`src/rtl/cu_pkg.sv`:
```
// Shared definitions for the decode-stage control unit: opcode classes,
// sequencer states, flag-destination codes and the control bundle.
package cu_pkg;

   localparam logic [2:0] CLS_ALU   = 3'b000;
   localparam logic [2:0] CLS_LOAD  = 3'b001;
   localparam logic [2:0] CLS_STORE = 3'b010;
   localparam logic [2:0] CLS_JCOND = 3'b011;
   localparam logic [2:0] CLS_IO    = 3'b101;
   localparam logic [2:0] CLS_STACK = 3'b111;

   localparam logic [4:0] PAT_MOV   = 5'b00100;
   localparam logic [4:0] PAT_CALL  = 5'b10110;
   localparam logic [4:0] PAT_RET   = 5'b11110;
   localparam logic [6:0] PAT_CARRY = 7'b1110000;

   localparam logic [1:0] FD_CARRY_CLR = 2'b00;
   localparam logic [1:0] FD_CARRY_SET = 2'b01;
   localparam logic [1:0] FD_NONE      = 2'b10;
   localparam logic [1:0] FD_ALU       = 2'b11;

   localparam logic [1:0] FLAG_ALWAYS  = 2'b11;

   typedef enum logic [2:0] {
      ST_IDLE     = 3'd0,
      ST_PUSH_PC  = 3'd1,
      ST_PUSH_FLG = 3'd2,
      ST_VEC      = 3'd3,
      ST_POP_FLG  = 3'd4,
      ST_POP_PC   = 3'd5
   } state_t;

   typedef enum logic {
      MODE_INT  = 1'b0,
      MODE_CALL = 1'b1
   } mode_t;

   typedef struct packed {
      logic       wb;
      logic       alu;
      logic       imm;
      logic       selector;
      logic       mr;
      logic       mw;
      logic       jmp;
      logic       ior;
      logic       iow;
      logic [2:0] alu_ops;
      logic [1:0] flag_sel;
      logic [1:0] fd;
      logic       is_stack_op;
      logic       stack_op;
      logic       stack_pc;
      logic       stack_flags;
      logic [1:0] word_idx;
      logic       fetch_stall;
      logic       int_ack;
      logic       busy;
   } ctrl_t;

endpackage

```
`src/rtl/cu_decode.sv`:
```
// Combinational single-cycle opcode decode into the control bundle, plus
// flags telling the sequencer which multi-cycle operation an opcode starts.
module cu_decode
   import cu_pkg::*;
(
   input  logic [7:0] op,
   output ctrl_t      ctrl,
   output logic       is_call,
   output logic       is_ret,
   output logic       is_rti
);

   logic cls_alu_s;
   logic cls_load_s;
   logic cls_store_s;
   logic cls_jcond_s;
   logic cls_io_s;
   logic cls_stack_s;
   logic is_mov_s;
   logic is_carry_s;
   logic is_pop_s;
   logic is_push_s;
   logic is_ior_s;

   assign cls_alu_s   = (op[5:3] == CLS_ALU);
   assign cls_load_s  = (op[5:3] == CLS_LOAD);
   assign cls_store_s = (op[5:3] == CLS_STORE);
   assign cls_jcond_s = (op[5:3] == CLS_JCOND);
   assign cls_io_s    = (op[5:3] == CLS_IO);
   assign cls_stack_s = (op[5:3] == CLS_STACK);
   assign is_mov_s    = (op[7:3] == PAT_MOV);
   assign is_carry_s  = (op[7:1] == PAT_CARRY);
   assign is_pop_s    = cls_stack_s & op[0];
   assign is_push_s   = cls_stack_s & ~op[0];
   assign is_ior_s    = cls_io_s & ~op[0];

   assign is_call = (op[7:3] == PAT_CALL);
   assign is_ret  = (op[7:3] == PAT_RET) & ~op[0];
   assign is_rti  = (op[7:3] == PAT_RET) & op[0];

   // Build the single-cycle control bundle for the opcode.
   always_comb begin
      ctrl             = '0;
      ctrl.alu         = cls_alu_s;
      ctrl.alu_ops     = op[2:0];
      ctrl.imm         = (op[7:6] == 2'b01);
      ctrl.selector    = cls_alu_s & (op[7:6] == 2'b10);
      ctrl.ior         = is_ior_s;
      ctrl.iow         = cls_io_s & op[0];
      ctrl.wb          = cls_load_s | cls_alu_s | is_ior_s | is_pop_s |
                         (op[7:6] == 2'b01) | is_mov_s;
      ctrl.mr          = cls_load_s | is_pop_s;
      ctrl.mw          = cls_store_s | is_push_s;
      ctrl.jmp         = cls_jcond_s;
      ctrl.flag_sel    = op[1:0];
      ctrl.is_stack_op = cls_stack_s;
      ctrl.stack_op    = is_pop_s;
      if (is_carry_s) begin
         ctrl.fd = op[0] ? FD_CARRY_SET : FD_CARRY_CLR;
      end else if (cls_alu_s) begin
         ctrl.fd = FD_ALU;
      end else begin
         ctrl.fd = FD_NONE;
      end
   end

endmodule

```
`src/rtl/cu_seq.sv`:
```
// Decode-stage control unit: registered decode plus a micro-sequencer for
// interrupt entry, CALL, RET and RTI that drives multi-beat stack transfers.
module cu_seq
   import cu_pkg::*;
#(
   parameter int OPCODE_W     = 8,
   parameter int PC_WORDS     = 2,
   parameter int FLAGS_ON_INT = 1
) (
   input  logic                clk,
   input  logic                rst,
   input  logic [OPCODE_W-1:0] opcode,
   input  logic                opcode_valid,
   input  logic                int_req,
   input  logic                stall_in,
   output logic                wb,
   output logic                alu,
   output logic                imm,
   output logic                selector,
   output logic                mr,
   output logic                mw,
   output logic                jmp,
   output logic                ior,
   output logic                iow,
   output logic [2:0]          alu_ops,
   output logic [1:0]          flag_sel,
   output logic [1:0]          fd,
   output logic                is_stack_op,
   output logic                stack_op,
   output logic                stack_pc,
   output logic                stack_flags,
   output logic [1:0]          word_idx,
   output logic                fetch_stall,
   output logic                int_ack,
   output logic                busy
);

   localparam logic [1:0] LAST_BEAT = 2'(PC_WORDS - 1);

   state_t state_r, next_state_s;
   mode_t  mode_r, next_mode_s;
   logic [1:0] beat_r, next_beat_s;
   logic   int_pending_r;
   logic   take_int_s;
   ctrl_t  dec_s, out_s, out_r;
   logic   is_call_s, is_ret_s, is_rti_s;

   cu_decode u_decode (
      .op      (opcode[7:0]),
      .ctrl    (dec_s),
      .is_call (is_call_s),
      .is_ret  (is_ret_s),
      .is_rti  (is_rti_s)
   );

   // Sequencer state, beat counter, mode and sticky interrupt request.
   always_ff @(posedge clk) begin
      if (!rst) begin
         state_r       <= ST_IDLE;
         beat_r        <= 2'd0;
         mode_r        <= MODE_INT;
         int_pending_r <= 1'b0;
      end else if (stall_in) begin
         int_pending_r <= int_pending_r | int_req;
      end else begin
         state_r       <= next_state_s;
         beat_r        <= next_beat_s;
         mode_r        <= next_mode_s;
         int_pending_r <= take_int_s ? 1'b0 : (int_pending_r | int_req);
      end
   end

   // Next-state logic; an interrupt outranks any opcode in IDLE.
   always_comb begin
      next_state_s = state_r;
      next_beat_s  = beat_r;
      next_mode_s  = mode_r;
      take_int_s   = 1'b0;
      case (state_r)
         ST_IDLE: begin
            if (int_req | int_pending_r) begin
               take_int_s   = 1'b1;
               next_state_s = ST_PUSH_PC;
               next_mode_s  = MODE_INT;
               next_beat_s  = 2'd0;
            end else if (opcode_valid & is_call_s) begin
               next_state_s = ST_PUSH_PC;
               next_mode_s  = MODE_CALL;
               next_beat_s  = 2'd0;
            end else if (opcode_valid & is_rti_s) begin
               next_state_s = ST_POP_FLG;
            end else if (opcode_valid & is_ret_s) begin
               next_state_s = ST_POP_PC;
               next_beat_s  = LAST_BEAT;
            end else begin
               next_state_s = ST_IDLE;
            end
         end
         ST_PUSH_PC: begin
            if (beat_r == LAST_BEAT) begin
               next_beat_s = 2'd0;
               if (mode_r == MODE_CALL) begin
                  next_state_s = ST_IDLE;
               end else if (FLAGS_ON_INT != 0) begin
                  next_state_s = ST_PUSH_FLG;
               end else begin
                  next_state_s = ST_VEC;
               end
            end else begin
               next_beat_s = beat_r + 2'd1;
            end
         end
         ST_PUSH_FLG: next_state_s = ST_VEC;
         ST_VEC:      next_state_s = ST_IDLE;
         ST_POP_FLG: begin
            next_state_s = ST_POP_PC;
            next_beat_s  = LAST_BEAT;
         end
         ST_POP_PC: begin
            if (beat_r == 2'd0) begin
               next_state_s = ST_IDLE;
            end else begin
               next_beat_s = beat_r - 2'd1;
            end
         end
         default: begin
            next_state_s = ST_IDLE;
            next_beat_s  = 2'd0;
         end
      endcase
   end

   // Output bundle for the cycle being executed; registered below.
   always_comb begin
      out_s = '0;
      case (state_r)
         ST_IDLE: begin
            if (take_int_s) begin
               out_s.int_ack     = 1'b1;
               out_s.fetch_stall = 1'b1;
            end else if (opcode_valid) begin
               out_s             = dec_s;
               out_s.fetch_stall = (next_state_s != ST_IDLE);
            end else begin
               out_s = '0;
            end
         end
         ST_PUSH_PC: begin
            out_s.mw          = 1'b1;
            out_s.stack_pc    = 1'b1;
            out_s.is_stack_op = 1'b1;
            out_s.word_idx    = beat_r;
            out_s.busy        = 1'b1;
            if ((beat_r == LAST_BEAT) && (mode_r == MODE_CALL)) begin
               out_s.jmp      = 1'b1;
               out_s.flag_sel = FLAG_ALWAYS;
            end else begin
               out_s.fetch_stall = 1'b1;
            end
         end
         ST_PUSH_FLG: begin
            out_s.mw          = 1'b1;
            out_s.stack_flags = 1'b1;
            out_s.is_stack_op = 1'b1;
            out_s.busy        = 1'b1;
            out_s.fetch_stall = 1'b1;
         end
         ST_VEC: begin
            out_s.mr   = 1'b1;
            out_s.jmp  = 1'b1;
            out_s.busy = 1'b1;
         end
         ST_POP_FLG: begin
            out_s.mr          = 1'b1;
            out_s.stack_flags = 1'b1;
            out_s.is_stack_op = 1'b1;
            out_s.stack_op    = 1'b1;
            out_s.busy        = 1'b1;
            out_s.fetch_stall = 1'b1;
         end
         ST_POP_PC: begin
            out_s.mr          = 1'b1;
            out_s.stack_pc    = 1'b1;
            out_s.is_stack_op = 1'b1;
            out_s.stack_op    = 1'b1;
            out_s.word_idx    = beat_r;
            out_s.busy        = 1'b1;
            if (beat_r == 2'd0) begin
               out_s.jmp      = 1'b1;
               out_s.flag_sel = FLAG_ALWAYS;
            end else begin
               out_s.fetch_stall = 1'b1;
            end
         end
         default: out_s = '0;
      endcase
   end

   // Output register; holds its value while the pipeline is frozen.
   always_ff @(posedge clk) begin
      if (!rst) begin
         out_r <= '0;
      end else if (!stall_in) begin
         out_r <= out_s;
      end else begin
         out_r <= out_r;
      end
   end

   assign wb          = out_r.wb;
   assign alu         = out_r.alu;
   assign imm         = out_r.imm;
   assign selector    = out_r.selector;
   assign mr          = out_r.mr;
   assign mw          = out_r.mw;
   assign jmp         = out_r.jmp;
   assign ior         = out_r.ior;
   assign iow         = out_r.iow;
   assign alu_ops     = out_r.alu_ops;
   assign flag_sel    = out_r.flag_sel;
   assign fd          = out_r.fd;
   assign is_stack_op = out_r.is_stack_op;
   assign stack_op    = out_r.stack_op;
   assign stack_pc    = out_r.stack_pc;
   assign stack_flags = out_r.stack_flags;
   assign word_idx    = out_r.word_idx;
   assign fetch_stall = out_r.fetch_stall;
   assign int_ack     = out_r.int_ack;
   assign busy        = out_r.busy;

endmodule

```
`config.mk`:
```
export PLATFORM = asap7
export DESIGN_NAME = cu_seq
export DESIGN_NICKNAME = d
export VERILOG_FILES = /design/src/rtl/cu_pkg.sv /design/src/rtl/cu_decode.sv /design/src/rtl/cu_seq.sv
export SDC_FILE = /design/constraint.sdc
export NUM_CORES = 1
export LEC_CHECK = 0
export CORE_MARGIN = 1
export CORE_UTILIZATION = 50
export CORNER = BC
export CTS_CLUSTER_SIZE = 40
export DETAILED_ROUTE_END_ITERATION = 10
export DONT_BUFFER_PORTS = 1
export PLACE_DENSITY = 0.74
export SLEW_MARGIN = 10
export SYNTH_ARGS = -nofsm -noshare
export SYNTH_HDL_FRONTEND = slang
export SYNTH_SLANG_ARGS = --single-unit
```
`constraint.sdc`:
```
# times in ps, capacitances in fF
create_clock -name clk -period 240 [get_ports clk]
set_input_delay 48 -clock clk [delete_from_list [all_inputs] [get_ports clk]]
set_output_delay 48 -clock clk [all_outputs]
set_load 1 [all_outputs]
```
==> metrics.md, run 1 <==
| Metric | Value |
|---|---|
| Core Util, Final | 55.0% |
| N_diodes | 0 |
| Area growth syn-to-layout | 6.01% |
| #FFs+latches synth | 32 |
| Hold Startpoint | rst |
| Path depth of the worst reg2reg path | 5 |
| Peak Freq | 5.08 GHz |
| Pleak | 0.0174 uW |
| Fin nets | 232 |
| FF-to-FF Start | state_r[0] |
| Syn avg cell area | 0.116 sq um |
| Starting DRT DRC Count | 52 |
| Worst r2r dst | stack_op |
| Post_cts resized | 0 |
| Setup crit end kind | flop |
| Root buf cell | BUFx2 |
| WHS Endpoint | word_idx[1] |
| Initial Util | 51.9% |
| Clock Skews | 3.04 ps |
| CP max FO | 9 |
| Die W | 9.21 microns |
| WL/cell | 1.79 microns |
| Total core area | 50.0 sq um |
| Final period util | 81.9% |
| Number of H-tree levels | 2 |
| Hold crit path type | primary input to flop |
| Setup tns final | 0 ps |
| Share of layout cells above drive strength 1 | 34.5% |
| Filler Cell Count | 257 |
| ANT nets after route | 0 |
| Vias in the first global route | 1,642 |
| Slew HR | 82.7% |
| WP data required | 271 ps |
| Cell area after synthesis | 26.0 sq um |
| Via count | 1,851 |
| Ys Warns | 1 |
| Clk sinks | 32 |
| Worst Path Arrival | 228 ps |
| First-pass GRT wire length | 800 microns |
| CTS tree | done |
| Rows | 26 |
| I/O pin count | 38 |
| Die area | 84.8 sq um |
| Seq/Total Area, Yosys | 35.9% |
| Num CTS Buffers | 5 |
| Pre-Repair DR Iteration Count | 2 |
| RSZ-0062 raised after global routing | false |
| Non-Filler Instances | 272 |
| Worst Tran Pin Value | 55.5 ps |
| Post-DP HPWL | 355 microns |
| Maximum root-to-sink buffer count | 2 |
| Max-cap violations | 0 |
| Dpl cells | 264 |
| Status | completed |
| Final setup violation count | 0 |
| Tmin final | 197 ps |
| Synth cell types | 28 |
| Post-Syn Instances | 223 |
| Final Max Tran Viols | 0 |
| Kind of start point of the critical path | flop |
| Number of hold buffers added after cts | 0 |
| Post-CTS setup buffer count | 0 |
| Die Ht | 9.21 microns |
| Routed vias/inst | 6.81 |
| Final Wtd Congestion | 0.490 |
| # port buffers | 0 |
| Post-Synthesis Net Count | 236 |
| Clk slew on worst S/H paths | 24 ps |
| Global route overflow | 0 |
| Gr usage total | 7.31% |
| Hold Path Cell Cnt | 1 |
| Peak VDD IR | 3750 uV |
| Routed Wire Length | 487 microns |
| Worst skew pair latency | 38 ps |
| R2R Setup Slk | 43 ps |
| Cell Pwr Density | 16,700 mW/mm^2 |
| Largest net degree at the start of global routing | 34 |
| Final hold vios | 0 |
| Residual DRC | 0 |
| Crit Path Class | flop to flop |
==> state kept, by name, summed over array words and instances (netlist names), 2 cells and up <==
name / cells
alu_ops: 3
state_r: 3
beat_r: 2
fd: 2
flag_sel: 2
word_idx: 2
==> report_power, final <==
part | total, uW | switching [uW] | internal, uW | leakage (uW)
sequential | 217 | 6.54 | 211 | 0.00523
combinational | 74.6 | 36.1 | 38.6 | 0.0114
clock | 167 | 73.3 | 94.0 | 0.000761
total | 459 | 116 | 343 | 0.0174
==> logic make-up (layout without fill, tap and decap cells) <==
family / after synthesis / in the layout / synth area share, %
simple gates: 74 / 74 / 27.2
compound gates: 61 / 61 / 24.9
buf+inv: 55 / 52 / 11.4
flops: 32 / 32 / 35.9
xor+xnor: 1 / 1 / 0.618
==> cell usage after synthesis <==
| master | count | share of area (%) |
|---|---|---|
| OR5x1 | 1 | 0.45 |
| DFFHQNx1 | 32 | 36 |
| NOR2x1 | 3 | 1.0 |
| AND5x1 | 1 | 0.45 |
| AND5x2 | 1 | 1.1 |
| XOR2x2 | 1 | 0.62 |
| OR2x2 | 3 | 1.0 |
| AO21x1 | 21 | 7.1 |
| OAI21x1 | 1 | 0.45 |
| AND3x1 | 13 | 4.4 |
| BUFx3 | 5 | 1.7 |
| OA21x2 | 16 | 6.3 |
| AOI211x1 | 2 | 1.3 |
| AND4x2 | 3 | 1.3 |
| AND3x4 | 1 | 0.79 |
| NAND2x1 | 12 | 4.0 |
| AO22x1 | 1 | 0.51 |
| OR3x1 | 5 | 1.7 |
| AO32x1 | 5 | 2.2 |
| AND4x1 | 3 | 1.2 |
| INVx1 | 41 | 6.9 |
| OAI22x1 | 1 | 0.56 |
| OA211x2 | 13 | 5.8 |
| AO221x1 | 1 | 0.56 |
| BUFx6f | 1 | 0.56 |
| BUFx2 | 8 | 2.2 |
| NOR3x1 | 1 | 0.62 |
| AND2x2 | 27 | 9.1 |
==> layout make-up <==
| class | instances | area, sq um | share of cell area [%] |
|---|---|---|---|
| well taps | 52 | 1.52 | 5.51 |
| multi-input cells | 136 | 13.7 | 49.7 |
| inverters | 41 | 1.79 | 6.51 |
| flip-flops and latches | 32 | 9.33 | 33.9 |
| repair buffers | 3 | 0.262 | 0.953 |
| clock buffers | 8 | 0.948 | 3.44 |
==> per-layer routing <==
| metal | wire (microns) | up-vias | global-route usage (%) |
|---|---|---|---|
| M1 | - | 736 | - |
| M2 | 199 | 956 | 17.3 |
| M3 | 201 | 132 | 12.3 |
| M4 | 60 | 27 | 3.19 |
| M5 | 26 | 0 | 3.28 |
| M6 | 0 | 0 | 0 |
| M7 | 0 | - | 0 |
==> stage by stage <==
stage	total power [uW]	hold slack [ps]	setup slack [ps]	cell area, sq um
floorplan	305	45.8	58.7	26.0
global placement	300	47.1	43.9	26.6
detailed placement	300	47.7	42.7	26.6
CTS	459	8.00	45.4	27.5
global route	470	6.32	40.4	27.5
finish	459	7.82	43.3	27.5
==> cells in the final DEF, fill, tap and decap left out, drive strengths merged <==
master  count
AND2       27
AND3       14
AND4        6
AND5        2
AO21       21
AO22        1
AO221       1
AO32        5
AOI211      2
BUF        11
DFFHQN     32
INV        41
NAND2      12
NOR2        3
NOR3        1
OA21       16
OA211      13
OAI21       1
OAI22       1
OR2         3
OR3         5
OR5         1
XOR2        1
==> worst max-delay path by stage <==
stage | startpoint | to | slack, ps | cells after the start
3_3_place_gp | state_r[0] | stack_op | 44 | 5
3_5_place_dp | state_r[0] | stack_op | 43 | 5
5_1_grt | state_r[0] | stack_op | 40 | 5
6_report | state_r[0] | stack_op | 43 | 5
2_1_floorplan | state_r[0] | stack_op | 59 | 6
4_1_cts | state_r[0] | stack_op | 45 | 5
==> critical path, cell delays in order (launching register included) <==
cell	delay, ps
DFFHQNx1	62
AND3x4	29
AND4x2	35
AND4x1	27
AO21x1	17
OA211x2	19
Note: power is estimated with default switching activity, not from simulation.
==> inputs of run 2 (changes only) <==
PLACE_DENSITY = 0.76   (was 0.74)
clock period = 165 ps   (was 240 ps; I/O delays follow)
==> run 2 against run 1 <==
Compared with the run above:
- the run now ends with negative setup slack unresolved
- global-route usage hardly changed
- register-to-register slack worse by 48 ps
- clock-buffer cell count is 3 lower
- maximum frequency is 16% higher
- cell count is 7.4% higher
- critical path type unchanged
- highest routed layer unchanged
==> metrics.md, run 2 (synthesis gave the netlist of run 1 again) <==
| Metric | Value |
|---|---|
| Status | finished with violations |
| Failing checks | negative setup slack |
| Worst Path Arrival | 198 ps (-30 ps) |
| Total core area | 50.0 sq um (unchanged) |
| Max-cap violations | 0 (unchanged) |
| Starting DRT DRC Count | 91 (+75%) |
| Hold Path Cell Cnt | 2 (+1) |
| GRT M4 Usage | 2.95% (-0.24 points) |
| Non-Filler Instances | 292 (+7.4%) |
| Tmin final | 169 ps (-27.2 ps) |
| Routed Wire Length | 499 microns (+2.5%) |
| CTS tree | done |
| WL/cell | 1.71 microns (-4.6%) |
| Pre-Repair DR Iteration Count | 3 (+1) |
| Residual DRC | 0 (unchanged) |
| Post-place setup slack | -5.83 ps (-48.5 ps) |
| Most frequent cells in the layout | INVx1, DFFHQNx1, AND2x2 |
| Core Util, Final | 58.3% (+3.3 points) |
| Pleak | 0.0190 uW (+9.1%) |
| Routed vias/inst | 6.64 (-2.5%) |
| Commonest non-fill, non-tap cell in the layout | INVx1 |
| Setup crit end kind | flop |
| Largest net degree at the start of global routing | 34 (unchanged) |
| M3 wire length | 215 microns (+7.0%) |
| Die area | 84.8 sq um (unchanged) |
| Gr usage total | 7.26% (-0.043 points) |
| Beginning of the critical path | state_r[1] |
| Die Ht | 9.21 microns (unchanged) |
| Final Max Tran Viols | 0 (unchanged) |
| Fin nets | 255 (+9.9%) |
| Peak Freq | 5.90 GHz (+16%) |
| Crit Path Class | flop to flop |
| Worst skew pair latency | 38 ps (about the same) |
| R2R Setup Slk | -4 ps (-48 ps) |
| Clk slew on worst S/H paths | 21 ps (-2 ps) |
| Post-DP HPWL | 360 microns (+1.5%) |
| Placed instance area | 27.8 sq um (+4.5%) |
| Rows | 26 (unchanged) |
| I/O pin count | 38 (unchanged) |
| Via count | 1,938 (+4.7%) |
| Hold crit path type | primary input to flop |
| Clock Skews | 3.78 ps (+0.743 ps) |
| Dpl cells | 277 (+4.9%) |
| Kind of start point of the critical path | flop |
| Global route overflow | 0 (unchanged) |
| Share of layout cells above drive strength 1 | 41.3% (+6.7 points) |
| Final period util | 103% (+21 points) |
| Cell Pwr Density | 19,900 mW/mm^2 (+19%) |
| Crit path capture | stack_op |
| GRT busiest layer | M2 |
| Path depth of the worst reg2reg path | 5 (unchanged) |
| N_diodes | 0 (unchanged) |
| Hold_ws | 3.40 ps (-4.42 ps) |
| M2 Use GR | 17.3% (-0.058 points) |
| M2 Routed Length | 195 microns (-2.0%) |
| Worst Tran Pin Value | 37.5 ps (-18.0 ps) |
| WP data required | 193 ps (-78 ps) |
| Clk sinks | 32 (unchanged) |
| Final setup violation count | 6 (+6) |
| Routing usage on M3 | 12.4% (+0.15 points) |
| Num CTS Buffers | 5 (unchanged) |
| Final WS setup | -4.44 ps (-47.8 ps) |
| ANT nets after route | 0 (unchanged) |
| Peak VDD IR | 3640 uV (-2.7%) |
| Maximum root-to-sink buffer count | 2 (unchanged) |
| Initial Util | 51.9% (unchanged) |
| Worst r2r dst | stack_op |
| RSZ-0062 raised after global routing | true |
| First-pass GRT wire length | 796 microns (-0.50%) |
| Slew HR | 88.3% (+5.6 points) |
| Final hold vios | 0 (unchanged) |
| Root buf cell | BUFx2 |
| M4 WL | 58 microns (-3.3%) |
| Area growth syn-to-layout | 12.4% |
| CP max FO | 5 (-4) |
| FF-to-FF Start | state_r[1] |
| Number of H-tree levels | 2 (unchanged) |
| Vias in the first global route | 1,717 (+4.6%) |
| Die W | 9.21 microns (unchanged) |
| Finished Cell Area | 29.2 sq um (+6.0%) |
| Final Wtd Congestion | 0.486 (-0.65%) |
| # port buffers | 0 (unchanged) |
## run 2: power breakdown
group	total, uW	switching (uW)	leakage, uW	internal, uW
logic	136	61.5	0.0136	74.8
clock network	131	89.9	0.000217	41.1
registers	315	7.34	0.00523	307
total	582	159	0.0190	423
## run 2: layer usage
metal  share of wire [%]  vias to the layer above
M6                     0                        0
M4                    12                       30
M2                    39                     1003
M3                    43                      126
M1                     -                      779
M7                     0                        -
M5                   5.8                        0
## run 2: layout make-up
| type | instances | area [sq um] |
|---|---|---|
| Multi-Input combinational cell | 136 | 14.0 |
| Sequential cell | 32 | 9.33 |
| Clock buffer | 5 | 0.365 |
| Tap cell | 52 | 1.52 |
| Timing Repair Buffer | 26 | 2.20 |
| Fill cell | 289 | 20.8 |
| Inverter | 41 | 1.81 |
## run 2: worst min-delay path by stage
stage                               end  startpoint  slack (ps)
after floorplan             fetch_stall         rst          44
after global placement    int_pending_r         rst          36
after detailed placement  int_pending_r         rst          36
after CTS                           iow         rst          -5
after global routing                 mw         rst           3
final                                mw         rst           3
## run 2: worst max-delay path, cell delays in order (launching register included)
cell and delay, ps:
DFFHQNx1 43, AND3x4 23, AND4x2 31, AND4x1 26
AO21x1 17, OA211x2 20
## run 2: through the flow
stage / TNS, ps / power [uW]
floorplan: -120 / 444
global placement: -24.4 / 453
detailed placement: -28.2 / 453
CTS: -10.1 / 579
global route: -44.6 / 598
finish: -13.6 / 582
## run 2: what timing repair did
action	in CTS	in global routing
setup buffers	0	1
hold buffers	7	2
pin swaps	3	0
endpoints found under the setup margin	6	13
resized for setup	2	3
endpoints found under the hold margin	20	11
==> inputs of run 3 (changes only) <==
CORE_ASPECT_RATIO = 0.8   (was not set)
==> run 3 against run 2 <==
Compared with the run above:
- the flow still finishes with violations (negative setup slack)
- power rose by 10%
- combinational power rose by 3%
- sequential power barely moved
- final area rose by 1.6%
- critical path type unchanged
- critical path depth rose by 1
==> metrics.md, run 3 (synthesis gave the netlist of run 1 again) <==
| Metric | Value |
|---|---|
| Final Max Tran Viols | 0 (unchanged) |
| Die area | 84.9 sq um (+0.23%) |
| Cell Pwr Density | 21,600 mW/mm^2 (+8.3%) |
| Share of layout cells above drive strength 1 | 43.3% (+2.0 points) |
| N_diodes | 0 (unchanged) |
| M2 Routed Length | 209 microns (+7.2%) |
| Die W | 10.1 microns (+9.2%) |
| Setup crit end kind | flop |
| Final hold vios | 0 (unchanged) |
| Via count | 1,976 (+2.0%) |
| Pre-Repair DR Iteration Count | 3 (unchanged) |
| Worst Path Arrival | 198 ps (about the same) |
| I/O pin count | 38 (unchanged) |
| Worst Tran Pin Value | 38.9 ps (+1.39 ps) |
| GRT busiest layer | M2 |
| Fin nets | 258 (+1.2%) |
| Most frequent cells in the layout | INVx1, DFFHQNx1, AND2x2 |
| Total core area | 49.6 sq um (-0.82%) |
| M2 Use GR | 18.7% (+1.4 points) |
| M3 wire length | 221 microns (+2.8%) |
| Failing checks | negative setup slack |
| Core Util, Final | 59.8% (+1.4 points) |
| CP max FO | 5 (unchanged) |
| First-pass GRT wire length | 825 microns (+3.6%) |
| Max-cap violations | 0 (unchanged) |
| Filler Cell Count | 281 (-2.8%) |
| Tot Pwr | 641 uW (+10%) |
| Starting DRT DRC Count | 70 (-23%) |
| Post-DP HPWL | 378 microns (+5.0%) |
| Residual DRC | 0 (unchanged) |
| Global route overflow | 0 (unchanged) |
| WP data required | 195 ps (about the same) |
| Worst path cell trace | AND3x4 -> AND4x2 -> BUFx3 -> AND3x1 -> OR2x2 -> OA21x2 |
| Initial Util | 52.3% (+0.43 points) |
| Routed vias/inst | 6.79 (+2.3%) |
| Die Ht | 8.45 microns (-8.3%) |
| Tmin final | 169 ps (-0.796 ps) |
| Maximum root-to-sink buffer count | 2 (unchanged) |
| Routing usage on M3 | 13.2% (+0.81 points) |
| Final Wtd Congestion | 0.494 (+1.6%) |
| Kind of start point of the critical path | flop |
| Critical path's slowest cell | DFFHQNx1 |
| GRT M4 Usage | 3.74% (+0.79 points) |
| Worst skew pair latency | 37 ps (about the same) |
| WL/cell | 1.82 microns (+6.6%) |
| ANT nets after route | 0 (unchanged) |
| CTS tree | done |
| Num CTS Buffers | 5 (unchanged) |
| Gr usage total | 7.88% (+0.62 points) |
| Clock Skews | 2.63 ps (-1.15 ps) |
| Number of H-tree levels | 2 (unchanged) |
| Peak VDD IR | 6380 uV (+75%) |
| Final WS setup | -3.65 ps (+0.796 ps) |
| Clk sinks | 32 (unchanged) |
| M4 WL | 71 microns (+22%) |
| # port buffers | 0 (unchanged) |
| Pleak | 0.0198 uW (+4.0%) |
| Biggest cell delay along the critical path | 43 ps (about the same) |
| Crit Path Class | flop to flop |
| Commonest non-fill, non-tap cell in the layout | INVx1 |
| Area growth syn-to-layout | 14.3% |
| Setup tns final | -14.7 ps (-1.11 ps) |
| Hold_ws | 1.90 ps (-1.50 ps) |
| Vias in the first global route | 1,778 (+3.6%) |
| Rows | 23 (-12%) |
| Final setup violation count | 6 (unchanged) |
| Clk slew on worst S/H paths | 21 ps (about the same) |
| Root buf cell | BUFx2 |
| RSZ-0062 raised after global routing | true |
| Hold crit path type | primary input to flop |
| Peak Freq | 5.93 GHz (+0.47%) |
| Status | finished with violations |
| Largest net degree at the start of global routing | 34 (unchanged) |
| Final period util | 102% (-0.48 points) |
| Slew HR | 87.8% (-0.43 points) |
| Routed Wire Length | 530 microns (+6.2%) |
## run 3: area by class of cell
type                       instances  area, sq um  area share [%]
clock buffer                       7        0.671            2.26
inverter                          41         1.82            6.14
multi-input combinational        136         14.0            47.3
sequential                        32         9.35            31.5
tap                               46         1.34            4.52
timing repair buffer              29         2.46            8.30
## run 3: final timing paths
path / startpoint / to / slack, ps / depth (start not counted)
max: state_r[2] / mr / -4 / 6
min: rst / beat_r[0] / 2 / 1
max reg2reg: state_r[2] / mr / -4 / 6
min reg2reg: stack_op / stack_op / 55 / 2
## run 3: per-layer routing
metal | part of all wire [%] | up-vias
M1 | - | 787
M2 | 39 | 1011
M3 | 42 | 146
M4 | 13 | 32
M5 | 5.3 | 0
M6 | 0 | 0
M7 | 0 | -
## run 3: per-stage QoR
| step | setup slack, ps | cell area [sq um] | std cells |
|---|---|---|---|
| after floorplan | -15.4 | 26.0 | 223 |
| after global placement | -4.91 | 27.8 | 274 |
| after detailed placement | -5.42 | 27.8 | 274 |
| after CTS | -2.57 | 29.1 | 289 |
| after global routing | -8.07 | 29.7 | 291 |
| final | -3.65 | 29.7 | 291 |
## run 3: report_power, final
group | switching, uW | total, uW | internal [uW]
logic | 63.1 | 140 | 77.2
registers | 7.59 | 315 | 307
clock network | 96.2 | 185 | 89.3
total | 167 | 641 | 474
## run 3: repair_timing
item | 4_1_cts | 5_1_grt
setup buffers | 0 | 1
resized for setup | 1 | 10
endpoints found under the setup margin | 6 | 17
pin swaps | 4 | 2
hold buffers | 8 | 1
endpoints found under the hold margin | 20 | 11
## run 3: critical path: cells and delay by family, from the launching register on
| kind | cells | cell delay [ps] |
|---|---|---|
| compound gates | 1 | 14 |
| buf+inv | 1 | 18 |
| flops | 1 | 43 |
| simple gates | 4 | 86 |
